--- src/rtl/board_io_pkg.sv ---
// Shared defaults and helpers for the board I/O conditioner.
package board_io_pkg;

    // 10 ms stability window at a 6 MHz board clock.
    localparam int unsigned DefDebounceCycles = 60000;
    localparam int unsigned DefPwmWidth       = 4;

    // Width of a counter that must reach DebounceCycles-1; never narrower than one bit.
    function automatic int unsigned cnt_width(input int unsigned cycles);
        return (cycles < 1) ? 1 : $clog2(cycles + 1);
    endfunction

endpackage

--- src/rtl/board_io_debounce.sv ---
// One button channel: polarity fix-up, two-flop synchroniser, debounce window,
// stable level and one-cycle press/release pulses.
module board_io_debounce
    import board_io_pkg::*;
#(
    parameter bit          ActiveLow      = 1'b0,
    parameter int unsigned DebounceCycles = DefDebounceCycles
) (
    input  logic clk,
    input  logic rst,
    input  logic pin,
    output logic level,
    output logic rise,
    output logic fall
);

    localparam int unsigned     CntW   = cnt_width(DebounceCycles);
    localparam logic [CntW-1:0] CntMax = CntW'(DebounceCycles - 1);

    logic            pressed;
    logic            s1_q, s2_q;
    logic            stable_q, stable_d;
    logic [CntW-1:0] cnt_q, cnt_d;
    logic            rise_q, rise_d;
    logic            fall_q, fall_d;

    assign pressed = pin ^ ActiveLow;

    // Accept s2 only after it has differed from the stable level for the full window;
    // any return to the stable level restarts the window.
    always_comb begin
        stable_d = stable_q;
        cnt_d    = '0;
        rise_d   = 1'b0;
        fall_d   = 1'b0;
        if (s2_q != stable_q) begin
            if (cnt_q == CntMax) begin
                stable_d = s2_q;
                rise_d   = s2_q;
                fall_d   = ~s2_q;
            end else begin
                cnt_d = cnt_q + CntW'(1);
            end
        end
    end

    // Synchroniser, debounce state and registered pulses.
    always_ff @(posedge clk or posedge rst) begin
        if (rst) begin
            s1_q     <= 1'b0;
            s2_q     <= 1'b0;
            stable_q <= 1'b0;
            cnt_q    <= '0;
            rise_q   <= 1'b0;
            fall_q   <= 1'b0;
        end else begin
            s1_q     <= pressed;
            s2_q     <= s1_q;
            stable_q <= stable_d;
            cnt_q    <= cnt_d;
            rise_q   <= rise_d;
            fall_q   <= fall_d;
        end
    end

    assign level = stable_q;
    assign rise  = rise_q;
    assign fall  = fall_q;

endmodule

--- src/rtl/board_io_ctrl.sv ---
// Board I/O conditioner: debounced buttons with edge events, PWM-dimmed LEDs.
module board_io_ctrl
    import board_io_pkg::*;
#(
    parameter int unsigned       NumBtn         = 3,
    parameter int unsigned       NumLed         = 5,
    parameter logic [NumBtn-1:0] BtnActiveLow   = '0,
    parameter int unsigned       DebounceCycles = DefDebounceCycles,
    parameter int unsigned       PwmWidth       = DefPwmWidth
) (
    input  logic                       clk_i,
    input  logic                       rst_i,
    input  logic [NumBtn-1:0]          btn_i,
    output logic [NumBtn-1:0]          btn_o,
    output logic [NumBtn-1:0]          btn_rise_o,
    output logic [NumBtn-1:0]          btn_fall_o,
    input  logic [NumLed-1:0]          led_en_i,
    input  logic [NumLed*PwmWidth-1:0] led_duty_i,
    output logic [NumLed-1:0]          led_o
);

    for (genvar i = 0; i < NumBtn; i++) begin : g_btn
        board_io_debounce #(
            .ActiveLow      (BtnActiveLow[i]),
            .DebounceCycles (DebounceCycles)
        ) u_debounce (
            .clk   (clk_i),
            .rst   (rst_i),
            .pin   (btn_i[i]),
            .level (btn_o[i]),
            .rise  (btn_rise_o[i]),
            .fall  (btn_fall_o[i])
        );
    end

    logic [PwmWidth-1:0] pwm_cnt_q;
    logic [PwmWidth-1:0] duty [NumLed];
    logic [NumLed-1:0]   led_d, led_q;

    for (genvar i = 0; i < NumLed; i++) begin : g_duty
        assign duty[i] = led_duty_i[i*PwmWidth +: PwmWidth];
    end

    // All-ones duty is forced fully on; otherwise the shared counter gives d high cycles
    // out of every 2^PwmWidth.
    always_comb begin
        led_d = '0;
        for (int i = 0; i < NumLed; i++) begin
            led_d[i] = led_en_i[i] & ((&duty[i]) | (pwm_cnt_q < duty[i]));
        end
    end

    // Free-running PWM counter and registered LED drive.
    always_ff @(posedge clk_i or posedge rst_i) begin
        if (rst_i) begin
            pwm_cnt_q <= '0;
            led_q     <= '0;
        end else begin
            pwm_cnt_q <= pwm_cnt_q + PwmWidth'(1);
            led_q     <= led_d;
        end
    end

    assign led_o = led_q;

endmodule

--- config.mk ---
export PLATFORM = asap7
export DESIGN_NAME = board_io_ctrl
export DESIGN_NICKNAME = d
export VERILOG_FILES = /design/src/rtl/board_io_pkg.sv /design/src/rtl/board_io_debounce.sv /design/src/rtl/board_io_ctrl.sv
export SDC_FILE = /design/constraint.sdc
export NUM_CORES = 1
export LEC_CHECK = 0
export BUFFER_PORTS_ARGS = -buffer_cell BUFx2_ASAP7_75t_R
export CAP_MARGIN = 20
export CORE_MARGIN = 1
export CORE_UTILIZATION = 55
export CORNER = TC
export CTS_CLUSTER_SIZE = 12
export DETAILED_ROUTE_END_ITERATION = 8
export GPL_ROUTABILITY_DRIVEN = 1
export PLACE_DENSITY = 0.77
export REMOVE_ABC_BUFFERS = 1
export SLEW_MARGIN = 10
export SYNTH_ARGS = -nofsm -noshare
export SYNTH_HDL_FRONTEND = slang
export SYNTH_SLANG_ARGS = --single-unit
--- constraint.sdc ---
# times in ps, capacitances in fF
create_clock -name clk_i -period 622 [get_ports clk_i]
set_input_delay 31.1 -clock clk_i [delete_from_list [all_inputs] [get_ports clk_i]]
set_output_delay 31.1 -clock clk_i [all_outputs]
set_load 1 [all_outputs]
After elaboration in Yosys (flattened, before gate mapping)
Cells that the tools add are included.
{"block": "classes", "add_sub_neg": 4, "magnitude_cmp": 5, "n_eq_ne": 6, "n_mux": 18, "n_bitwise": 13, "n_reduce_logical": 8}
{"op": "16-bit two-way mux", "n": 6}
{"op": "16-bit by 1-bit adder with 16-bit output, second input constant", "n": 3}
{"op": "16-bit == test, second input constant", "n": 3}
{"op": "4-bit < comparator", "n": 5}
{"op": "4-bit AND reduction", "n": 5}
{"op": "1-bit two-way mux", "n": 12}
{"op": "2-bit AND reduction", "n": 3}
{"op": "1-bit AND", "n": 5}
{"op": "1-bit bitwise OR", "n": 5}
{"op": "4-bit by 1-bit adder with 4-bit output, second input constant", "n": 1}
{"op": "1-bit != test", "n": 3}
{"op": "1-bit inverter", "n": 3}
{"block": "word_totals", "register_bits": 72, "in_bits": 30, "wordCells": 74}

Longest topological paths before layout
Gate-level depths: netlist (run 1).
{"block": "logic_depth", "depth_word": 3, "ltp_mapped": 6, "depth_no_buf": 4}

Cells and area by module
From an unflattened synthesis (run 1), not the netlist that was laid out.
{"block": "unflattened", "cells_unflattened": 345, "area_unflattened_um2": 53.902}
{"mod": "board_io_debounce", "instances": 3, "cells_per_inst": 94, "area_per_inst_um2": 14.930, "seq_area_each_um2": 7.961}
{"mod": "board_io_ctrl", "instances": 1, "cells_per_inst": 63, "area_per_inst_um2": 9.112, "seq_area_each_um2": 3.412}

Least setup slack after synthesis (run 1)
OpenSTA, ideal clock, no wires.
{"block": "synth_path", "path_type": "flip-flop to flip-flop", "from": "register g_btn[2].u_debounce.cnt_q[0]", "to": "register g_btn[2].u_debounce.cnt_q[14]", "setup_time_ps": 22.0, "arrival_ps": 253.8, "path_slack_ps": 346.3, "stages_incl_launch_ff": 6, "path_buffers": 1, "cell_sequence": "DFFASRHQNx1 OR5x1 BUFx6f OR4x2 OAI21x1 AND4x2"}
{"block": "synth_between", "elab_chain_cells": 3, "word_cells_on_any_way": 4, "classes_between": "add/sub (1); eq/ne (1); mux (2)"}
{"element": "from (decl)", "line": "board_io_debounce.sv:23", "text": "logic [CntW-1:0] cnt_q, cnt_d;"}
{"element": "from (signal assigned)", "line": "board_io_debounce.sv:60", "text": "cnt_q <= cnt_d;"}
{"element": "16-bit by 1-bit adder with 16-bit output / 16-bit == test (equally long branches)", "line": "board_io_debounce.sv:42, board_io_debounce.sv:37"}
{"element": "16-bit two-way mux *", "line": "board_io_debounce.sv:37", "text": "if (cnt_q == CntMax) begin"}
{"element": "16-bit two-way mux *", "line": "board_io_debounce.sv:36", "text": "if (s2_q != stable_q) begin"}
{"element": "net g_btn[2].u_debounce.cnt_d[14]", "line": "board_io_debounce.sv:23"}
The timed path passes the listed nets; every way through them passes the cells marked *.
A chain may end at the register's enable or synchronous reset.

Final worst setup path (run 1)
{"block": "layout_path", "from": "register g_btn[2].u_debounce.cnt_q[0]", "to": "register g_btn[2].u_debounce.cnt_q[15]"}
The elaborated chain is that of the path after synthesis.

==> results.sh, run 1 <==
export IMPL_synth_cells=357
export IMPL_p_per_area_nw_per_um2=2896
export IMPL_path_clk_slew_ps=40
export IMPL_layout_commonest_cell="BUFx2"
export IMPL_ys_ff_latch=72
export IMPL_hold_end="led_o[2]"
export IMPL_hp_class="in -> reg"
export IMPL_synth_avg_cell_area_um2=0.1513
export IMPL_timing_final_crit_share_pct=48.79
export IMPL_layout_drive_gt1_share_pct=27.29
export IMPL_cts_sinks=72
export IMPL_cts_resized=0
export IMPL_worstPathArrival_ps=351
export IMPL_cts_tree="done"
export IMPL_cap_violations=0
export IMPL_grt_pass1_vias=3550
export IMPL_final_cell_mix="76 x BUFx2, 72 x DFFASRHQNx1, 72 x TIEHIx1"
export IMPL_drt_wirelength_per_cell_um=1.671
export IMPL_die_y_um=11.91
export IMPL_htree_levels=3
export IMPL_relSlewSlack_pct=29.41
export IMPL_root_buffer="BUFx2"
export IMPL_ir_drop_uv=1048
export IMPL_synth_cell_types=29
export IMPL_dieArea_um2=141.8
export IMPL_r2r_cells=4
export IMPL_holdPathStages=4
export IMPL_first_pass_iters=4
export IMPL_slowest_stage="DFFASRHQNx1"
export IMPL_cp_slowest_stage_delay_ps=87
export IMPL_vias_per_cell=6.707
export IMPL_crit_fanout=9
export IMPL_finalCriticalPeriod_ps=303.5
export IMPL_ys_seq_area_share_pct=50.53
export IMPL_setup_tns_ps=0
export IMPL_hpwl_um=644.9
export IMPL_reg2reg_slack_ps=319
export IMPL_criticalPathCategory="reg -> reg"
export IMPL_drtIter0Drc=123
export IMPL_cp_startpoint="g_btn[2].u_debounce.cnt_q[0]"
export IMPL_num_io_pins=44
export IMPL_grt_setup_unrepaired="no"
export IMPL_n_fill_cell=494
export IMPL_drv_slew=0
export IMPL_reg2reg_from="g_btn[2].u_debounce.cnt_q[0]"
export IMPL_power_mw=0.1852
export IMPL_remaining_drc_errors=0
export IMPL_antenna_left=0
export IMPL_portBuffers=43
export IMPL_worst_r2r_endpoint="g_btn[2].u_debounce.cnt_q[15]"
export IMPL_nNetsFinal=516
export IMPL_crit_path_start_kind="flop"
export IMPL_critical_path_required_ps=669
export IMPL_overflow=0
export IMPL_totalWireLength_um=941
export IMPL_final_setup_skew_ps=6.463
export IMPL_p_leak_nw=41.49
export IMPL_groute_usage_overall_pct=8.560
export IMPL_initial_core_util_pct=56.24
export IMPL_cts_inserted_buffers=9
export IMPL_path_cells="OR5x1, OR4x2, OAI21x1, AND4x2"
export IMPL_yosysWarningCount=1
export IMPL_end_kind="flop"
export IMPL_grt_max_degree=73
export IMPL_num_rows=36
export IMPL_clock_path_buffers=2
export IMPL_outcome="complete, no violations"
export IMPL_hold_start="led_duty_i[8]"
export IMPL_clock_latency_ps=66
export IMPL_grt_pass1_wl_um=1566
export IMPL_worst_pin_slew_ps=225.9
export IMPL_syn_area_um2=54.02
export IMPL_setup_violations=0
export IMPL_die_x_um=11.91
export IMPL_vias=3776
export IMPL_area_growth_pct=18.38
export IMPL_gp_congestion=0.5457
export IMPL_hold_viol=0
export IMPL_antenna_cells=0
export IMPL_core_area_um2=96.05
export IMPL_fmax_mhz=3295
## layer usage
layer  vias to the layer above  global-route usage (%)  share of wire (%)  routed length, um
M7                           -                       0                  0                  0
M6                           0                       0                  0                  0
M5                           0                   3.264                4.8                 45
M4                          40                   2.256                8.4                 79
M3                         192                   17.98                 51                484
M2                        2091                   18.42                 35                331
M1                        1453                       -                  -                  -
## sequential cells by signal, indices dropped and copies added, names as in the netlist
register                flops
g_btn.u_debounce.fall       3
g_btn.u_debounce.rise       3
led_o                       5
pwm_cnt_q                   4
g_btn.u_debounce.level      3
g_btn.u_debounce.cnt_q     48
g_btn.u_debounce.s2_q       3
g_btn.u_debounce.s1_q       3
## cell type report
class | count | area (um^2) | area share (%)
Inverter | 37 | 1.633 | 2.554
Multi-Input combinational cell | 226 | 23.44 | 36.66
Tie cell | 72 | 3.149 | 4.925
Clock buffer | 10 | 0.8311 | 1.300
Timing Repair Buffer | 68 | 4.972 | 7.775
Sequential cell | 72 | 27.29 | 42.68
Clock inverter | 6 | 0.5249 | 0.8208
Tap cell | 72 | 2.100 | 3.283
## worst max-delay path, delay by kind of cell (launching register included)
family,cells,cell delay (ps)
flops,1,87
simple gates,3,179
compound gates,1,19
## worst max path at each step
stage	cells after the start	slack, ps	end
final	4	319	g_btn[2].u_debounce.cnt_q[15]
after global routing	4	310	g_btn[2].u_debounce.cnt_q[15]
after CTS	4	320	g_btn[2].u_debounce.cnt_q[15]
after detailed placement	4	326	g_btn[2].u_debounce.cnt_q[15]
after global placement	4	332	g_btn[2].u_debounce.cnt_q[14]
after floorplan	4	340	g_btn[2].u_debounce.cnt_q[14]
## power breakdown
group / switching, mW / leakage [nW] / internal [mW]
Sequential: 0.00287 / 10.8 / 0.0839
Combinational: 0.0117 / 29.3 / 0.00995
Clock: 0.0521 / 1.47 / 0.0247
## cells by family (layout without fill, tap and decap cells)
logic type	count (synthesis)	count (layout)	share of synthesized area [%]
AND/OR/NAND/NOR	153	153	27.37
XOR/XNOR	15	15	4.453
flip-flops	72	72	50.53
AO/OA/AOI/OAI	58	58	11.58
other	1	72	0.08097
buffers and inverters	58	121	5.992
## synth_stat cells
cell	n	area share [%]
AO222x2	5	1.6
NAND2x1	17	2.8
OR2x4	1	0.22
AND4x2	2	0.43
NOR3x1	4	1.2
BUFx2	19	2.6
OA211x2	1	0.22
AND3x1	33	5.3
AO21x1	22	3.6
AND5x1	5	1.1
AOI21x1	2	0.43
TIEHIx1	1	0.081
OAI21x1	17	3.7
OR3x1	29	4.7
NOR2x1	5	0.81
OR2x2	7	1.1
NAND3x1	2	0.59
BUFx3	1	0.16
OR4x2	1	0.22
AND4x1	19	3.6
INVx1	37	3.0
DFFASRHQNx1	72	51
AND2x2	6	0.97
XOR2x2	10	3.0
BUFx6f	1	0.27
OR4x1	15	2.8
OR5x1	7	1.5
OA21x2	11	2.1
XNOR2x2	5	1.5
## what timing repair did
item | CTS | global route
setup buffers | 0 | 0
hold endpoints to repair | 8 | 0
hold buffers | 24 | 0
## per-stage QoR
| stage | worst slack [ps] | hold WS (ps) | cells | util, % | area, um^2 |
|---|---|---|---|---|---|
| finish | 318.5 | 6.594 | 563 | 66.58 | 63.95 |
| global route | 309.5 | 1.360 | 563 | 66.58 | 63.95 |
| CTS | 319.8 | 4.480 | 563 | 66.58 | 63.95 |
| detailed placement | 326.0 | 36.59 | 523 | 63.34 | 60.84 |
| global placement | 331.9 | 36.49 | 523 | 63.34 | 60.84 |
| floorplan | 340.1 | 20.72 | 407 | - | 55.51 |
Power figures use the tool's default switching activity.
==> run 2: changes to the inputs <==
clock period = 310 ps   (was 622 ps; I/O delays follow)
==> run 2 against run 1 <==
Compared with the run above:
- clock skew is 2.2 ps higher
- clock power is 100% higher
- cell area grew 3.2%
- combinational power grew 140%
- sequential share of layout area shrank 1.3 points
- worst hold slack improved by 2.2 ps
- flip-flop and latch count is the same
- critical path type unchanged
- largest power group unchanged
==> results.sh, run 2 (same netlist as run 1, synthesis figures left out) <==
export IMPL_criticalPathCategory="reg -> reg"
export IMPL_fmax_mhz=3419
export IMPL_first_pass_iters=4
export IMPL_antenna_left=0
export IMPL_path_cells="OR5x1, OR4x2, OAI21x1, AND4x2"
export IMPL_crit_fanout=9
export IMPL_p_sw_mw=0.1287
export IMPL_reg2reg_slack_ps=18
export IMPL_cts_inserted_buffers=9
export IMPL_num_io_pins=44
export IMPL_die_y_um=11.91
export IMPL_crit_path_start_kind="flop"
export IMPL_final_setup_skew_ps=8.696
export IMPL_cp_slowest_stage_delay_ps=81
export IMPL_cts_resized=0
export IMPL_core_area_um2=96.05
export IMPL_largest_reg_flops=48
export IMPL_hp_class="in -> async"
export IMPL_groute_usage_overall_pct=8.803
export IMPL_overflow=0
export IMPL_grt_max_degree=73
export IMPL_worst_pin_slew_ps=140.7
export IMPL_die_x_um=11.91
export IMPL_nNetsFinal=542
export IMPL_placed_cells=529
export IMPL_drtIter0Drc=134
export IMPL_antenna_cells=0
export IMPL_hold_viol=0
export IMPL_hold_ws_ps=8.805
export IMPL_setup_violations=0
export IMPL_grtUsagem2_pct=19.08
export IMPL_p_leak_nw=43.95
export IMPL_hpwl_um=653
export IMPL_remaining_drc_errors=0
export IMPL_vias=3937
export IMPL_area_growth_pct=22.19
export IMPL_worstPathArrival_ps=340
export IMPL_path_depth=4
export IMPL_use_m3_pct=18.44
export IMPL_htree_levels=3
export IMPL_layout_drive_gt1_share_pct=30.95
export IMPL_grt_use_m4_pct=2.950
export IMPL_finalCriticalPeriod_ps=292.5
export IMPL_p_per_area_nw_per_um2=5747
export IMPL_totalWireLength_um=986
export IMPL_drt_wirelength_per_cell_um=1.674
export IMPL_grt_busiest_layer="M2"
export IMPL_critPathTopFamily="simple AND/OR/NAND/NOR gates"
export IMPL_pwr_share_comb_pct=13.6
export IMPL_cts_setup_buffers=0
export IMPL_r2r_cells=4
export IMPL_cts_sinks=72
export IMPL_finalNonFillerCells=589
export IMPL_worst_r2r_endpoint="g_btn[2].u_debounce.cnt_q[15]"
export IMPL_final_cell_mix="96 x BUFx2, 72 x DFFASRHQNx1, 72 x TIEHIx1"
export IMPL_end_kind="flop"
export IMPL_relSlewSlack_pct=56.02
export IMPL_drv_slew=0
export IMPL_critical_path_required_ps=357
export IMPL_swShare_pct=33.94
export IMPL_slowest_stage="OR5x1"
export IMPL_num_rows=36
export IMPL_reg2reg_from="g_btn[2].u_debounce.cnt_q[3]"
export IMPL_layout_commonest_cell="BUFx2"
export IMPL_grt_pass1_wl_um=1606
export IMPL_initial_core_util_pct=56.24
export IMPL_vias_per_cell=6.684
export IMPL_regMostFlops="g_btn.u_debounce.cnt_q"
export IMPL_clock_latency_ps=67
export IMPL_grt_setup_unrepaired="no"
export IMPL_grt_pass1_vias=3637
export IMPL_timing_final_crit_share_pct=94.34
export IMPL_portBuffers=43
export IMPL_power_mw=0.3793
export IMPL_internal_power_mw=0.2505
export IMPL_final_core_util_pct=68.72
export IMPL_p_seq_share_pct=45.6
export IMPL_path_clk_slew_ps=35
export IMPL_outcome="complete, no violations"
export IMPL_ir_drop_uv=2231
export IMPL_n_fill_cell=494
export IMPL_worst_path_buf_inv=0
export IMPL_gp_congestion=0.5505
export IMPL_clock_path_buffers=2
export IMPL_cts_tree="done"
export IMPL_dieArea_um2=141.8
export IMPL_cap_violations=0
export IMPL_root_buffer="BUFx2"
export IMPL_setup_tns_ps=0
export IMPL_p_clk_share_pct=40.8
-- run 2: changes by cell type in the layout (fill, tap and decap cells not counted), sizes merged --
| cell | before | now |
|---|---|---|
| BUF | 78 | 105 |
| INV | 43 | 42 |
-- run 2: how the worst max path moves through the flow --
stage,startpoint,to,slack (ps)
floorplan,g_btn[2].u_debounce.cnt_q[0],g_btn[2].u_debounce.cnt_q[14],28
finish,g_btn[2].u_debounce.cnt_q[3],g_btn[2].u_debounce.cnt_q[15],18
global placement,g_btn[2].u_debounce.cnt_q[4],g_btn[2].u_debounce.cnt_q[14],29
detailed placement,g_btn[2].u_debounce.cnt_q[4],g_btn[2].u_debounce.cnt_q[15],25
global route,g_btn[2].u_debounce.cnt_q[4],g_btn[2].u_debounce.cnt_q[14],11
CTS,g_btn[2].u_debounce.cnt_q[3],g_btn[2].u_debounce.cnt_q[15],21
-- run 2: cell type report --
cell class,count,area [um^2],area share (%)
Tie cell,72,3.149,4.771
Sequential cell,72,27.29,41.35
Clock buffer,11,1.006,1.524
Clock inverter,5,0.3645,0.5522
Multi-Input combinational cell,226,23.44,35.52
Tap cell,72,2.100,3.181
Inverter,37,1.633,2.474
Timing Repair Buffer,94,7.013,10.63
-- run 2: per-stage QoR --
stage          cell area [um^2]  setup WS, ps
2_1_floorplan             55.51         28.07
3_5_place_dp              61.43         25.50
5_1_grt                   66.00         11.02
4_1_cts                   66.00         20.87
6_report                  66.00         17.53
3_3_place_gp              61.43         29.08
-- run 2: power by group through the flow --
stage          sequential (mW)  clock, mW  combinational [mW]
2_1_floorplan            0.180          0              0.0257
3_3_place_gp             0.179          0              0.0403
3_5_place_dp             0.179          0              0.0407
4_1_cts                  0.173      0.156              0.0505
5_1_grt                  0.173      0.165              0.0544
6_report                 0.173      0.155              0.0516
-- run 2: repair_timing --
action / CTS / global route
hold buffers: 44 / 0
endpoints found under the setup margin: 0 / 0
endpoints found under the hold margin: 80 / 0
-- run 2: worst reg2reg max path, stage delays in order (launching register included) --
cell and delay [ps]:
DFFASRHQNx1 72, OR5x1 81, OR4x2 68, OAI21x1 18, AND4x2 36
-- run 2: metal layers --
layer | wire length [um] | share of wire (%) | vias up
M7 | 0 | 0 | -
M6 | 0 | 0 | 0
M5 | 38 | 3.9 | 0
M4 | 90 | 9.1 | 44
M3 | 512 | 52 | 227
M2 | 344 | 35 | 2161
M1 | - | - | 1505
==> run 3: changes to the inputs <==
PLACE_DENSITY = not set   (was 0.77)
PLACE_DENSITY_LB_ADDON = 0.2   (was not set)
==> run 3 against run 2 <==
Compared with the run above:
- die area did not move
- combinational power down 2%
- utilization rose by 0.55 points
- non-clock buffer count increased by 2
- maximum frequency is 4.5% higher
- total power rose by 6.5%
- global-route usage fell by 0.33 points
==> results.sh, run 3 (same netlist as run 1, synthesis figures left out) <==
export IMPL_htree_levels=3
export IMPL_remaining_drc_errors=0
export IMPL_vias_per_cell=6.530
export IMPL_drv_slew=0
export IMPL_core_area_um2=96.05
export IMPL_setup_violations=0
export IMPL_num_io_pins=44
export IMPL_path_clk_slew_ps=38
export IMPL_route_m3_wl_um=471
export IMPL_area_growth_pct=23.16
export IMPL_drtIter0Drc=114
export IMPL_crit_path_start_kind="flop"
export IMPL_slowest_stage="DFFASRHQNx1"
export IMPL_antenna_cells=0
export IMPL_final_setup_skew_ps=6.500
export IMPL_crit_fanout=6
export IMPL_final_core_util_pct=69.26
export IMPL_regMostFlops="g_btn.u_debounce.cnt_q"
export IMPL_m2Wirelength_um=348
export IMPL_cts_inserted_buffers=9
export IMPL_grt_setup_unrepaired="no"
export IMPL_end_kind="flop"
export IMPL_ir_drop_uv=2351
export IMPL_grt_pass1_vias=3666
export IMPL_worst_pin_slew_ps=140.0
export IMPL_dp_slack_ps=35.80
export IMPL_nNetsFinal=544
export IMPL_first_pass_iters=3
export IMPL_reg2reg_from="g_btn[2].u_debounce.cnt_q[2]"
export IMPL_hpwl_um=642.2
export IMPL_grt_pass1_wl_um=1582
export IMPL_reg2reg_slack_ps=30
export IMPL_grt_max_degree=43
export IMPL_root_buffer="BUFx2"
export IMPL_clock_path_buffers=2
export IMPL_critical_path_required_ps=357
export IMPL_cts_setup_buffers=0
export IMPL_setup_tns_ps=0
export IMPL_vias=3859
export IMPL_initial_core_util_pct=56.24
export IMPL_finalCriticalPeriod_ps=279.8
export IMPL_cap_violations=0
export IMPL_portBuffers=43
export IMPL_cts_tree="done"
export IMPL_timing_final_crit_share_pct=90.25
export IMPL_worstPathArrival_ps=326
export IMPL_overflow=0
export IMPL_dieArea_um2=141.8
export IMPL_p_per_area_nw_per_um2=6073
export IMPL_n_fill_cell=468
export IMPL_cp_slowest_stage_delay_ps=78
export IMPL_layout_commonest_cell="BUFx2"
export IMPL_drt_wirelength_per_cell_um=1.572
export IMPL_totalWireLength_um=929
export IMPL_layout_drive_gt1_share_pct=31.21
export IMPL_hp_class="in -> async"
export IMPL_outcome="complete, no violations"
export IMPL_gp_congestion=0.5401
export IMPL_criticalPathCategory="reg -> reg"
export IMPL_die_x_um=11.91
export IMPL_layout_setup_ws_ps=30.23
export IMPL_final_cell_mix="96 x BUFx2, 72 x DFFASRHQNx1, 72 x TIEHIx1"
export IMPL_fmax_mhz=3574
export IMPL_path_cells="OR5x1, OR4x2, OAI21x1, AND4x2"
export IMPL_num_rows=36
export IMPL_clock_latency_ps=65
export IMPL_p_leak_nw=45.03
export IMPL_m4_wirelength_um=83
export IMPL_power_mw=0.4040
export IMPL_relSlewSlack_pct=56.24
export IMPL_antenna_left=0
export IMPL_worst_r2r_endpoint="g_btn[2].u_debounce.cnt_q[14]"
export IMPL_largest_reg_flops=48
export IMPL_cts_sinks=72
export IMPL_r2r_cells=4
export IMPL_groute_usage_overall_pct=8.472
export IMPL_hold_viol=0
export IMPL_die_y_um=11.91
## run 3: cell types whose count changed in the layout (fill, tap and decap cells not counted)
cell,delta
BUFx10,+4
INVx3,-5
INVx5,+1
INVx6,+1
BUFx3,+2
INVx4,+2
BUFx6f,-1
BUFx8,-2
## run 3: layout make-up
class	count	area, um^2	area share [%]
Timing Repair Buffer	96	7.246	10.89
Tap cell	72	2.100	3.156
Multi-Input combinational cell	226	23.44	35.24
Sequential cell	72	27.29	41.03
Clock buffer	12	1.268	1.907
Clock inverter	4	0.3937	0.5917
Tie cell	72	3.149	4.734
Inverter	37	1.633	2.455
## run 3: worst max-delay path by stage
| stage | from | end | slack, ps | cells after the start |
|---|---|---|---|---|
| 2_1_floorplan | g_btn[2].u_debounce.cnt_q[0] | g_btn[2].u_debounce.cnt_q[14] | 28 | 4 |
| 3_3_place_gp | g_btn[2].u_debounce.cnt_q[2] | g_btn[2].u_debounce.cnt_q[14] | 40 | 4 |
| 3_5_place_dp | g_btn[2].u_debounce.cnt_q[2] | g_btn[2].u_debounce.cnt_q[14] | 36 | 4 |
| 4_1_cts | g_btn[2].u_debounce.cnt_q[2] | g_btn[2].u_debounce.cnt_q[14] | 31 | 4 |
| 5_1_grt | g_btn[2].u_debounce.cnt_q[2] | g_btn[2].u_debounce.cnt_q[15] | 24 | 4 |
| 6_report | g_btn[2].u_debounce.cnt_q[2] | g_btn[2].u_debounce.cnt_q[14] | 30 | 4 |
## run 3: power breakdown
group | total [mW] | internal (mW) | switching (mW)
Sequential | 0.173 | 0.168 | 0.00450
Clock | 0.180 | 0.0769 | 0.104
Combinational | 0.0508 | 0.0250 | 0.0257
Total | 0.404 | 0.270 | 0.134
## run 3: timing repair
item / 4_1_cts / 5_1_grt
gates resized for setup: 0 / 0
hold endpoints to repair: 38 / 0
hold buffers: 44 / 0
## run 3: critical path: cells and delay by family (launching register included)
family | cells | cell delay [ps]
flip-flops | 1 | 78
AO/OA/AOI/OAI | 1 | 18
AND/OR/NAND/NOR | 3 | 166
## run 3: layer usage
layer / vias to the layer above / share of wire [%] / track usage (%)
M7: - / 0 / 0
M6: 0 / 0 / 0
M5: 0 / 2.7 / 2.426
M4: 23 / 8.9 / 2.718
M3: 198 / 51 / 17.27
M2: 2129 / 37 / 19.15
M1: 1509 / - / -
## run 3: metrics by stage
| step | cell area [um^2] | hold WS, ps | cells |
|---|---|---|---|
| 5_1_grt | 66.53 | 6.619 | 591 |
| 3_5_place_dp | 61.66 | 21.18 | 531 |
| 3_3_place_gp | 61.66 | 20.88 | 531 |
| 4_1_cts | 66.53 | 8.389 | 591 |
| 6_report | 66.53 | 8.919 | 591 |
| 2_1_floorplan | 55.51 | 5.124 | 407 |
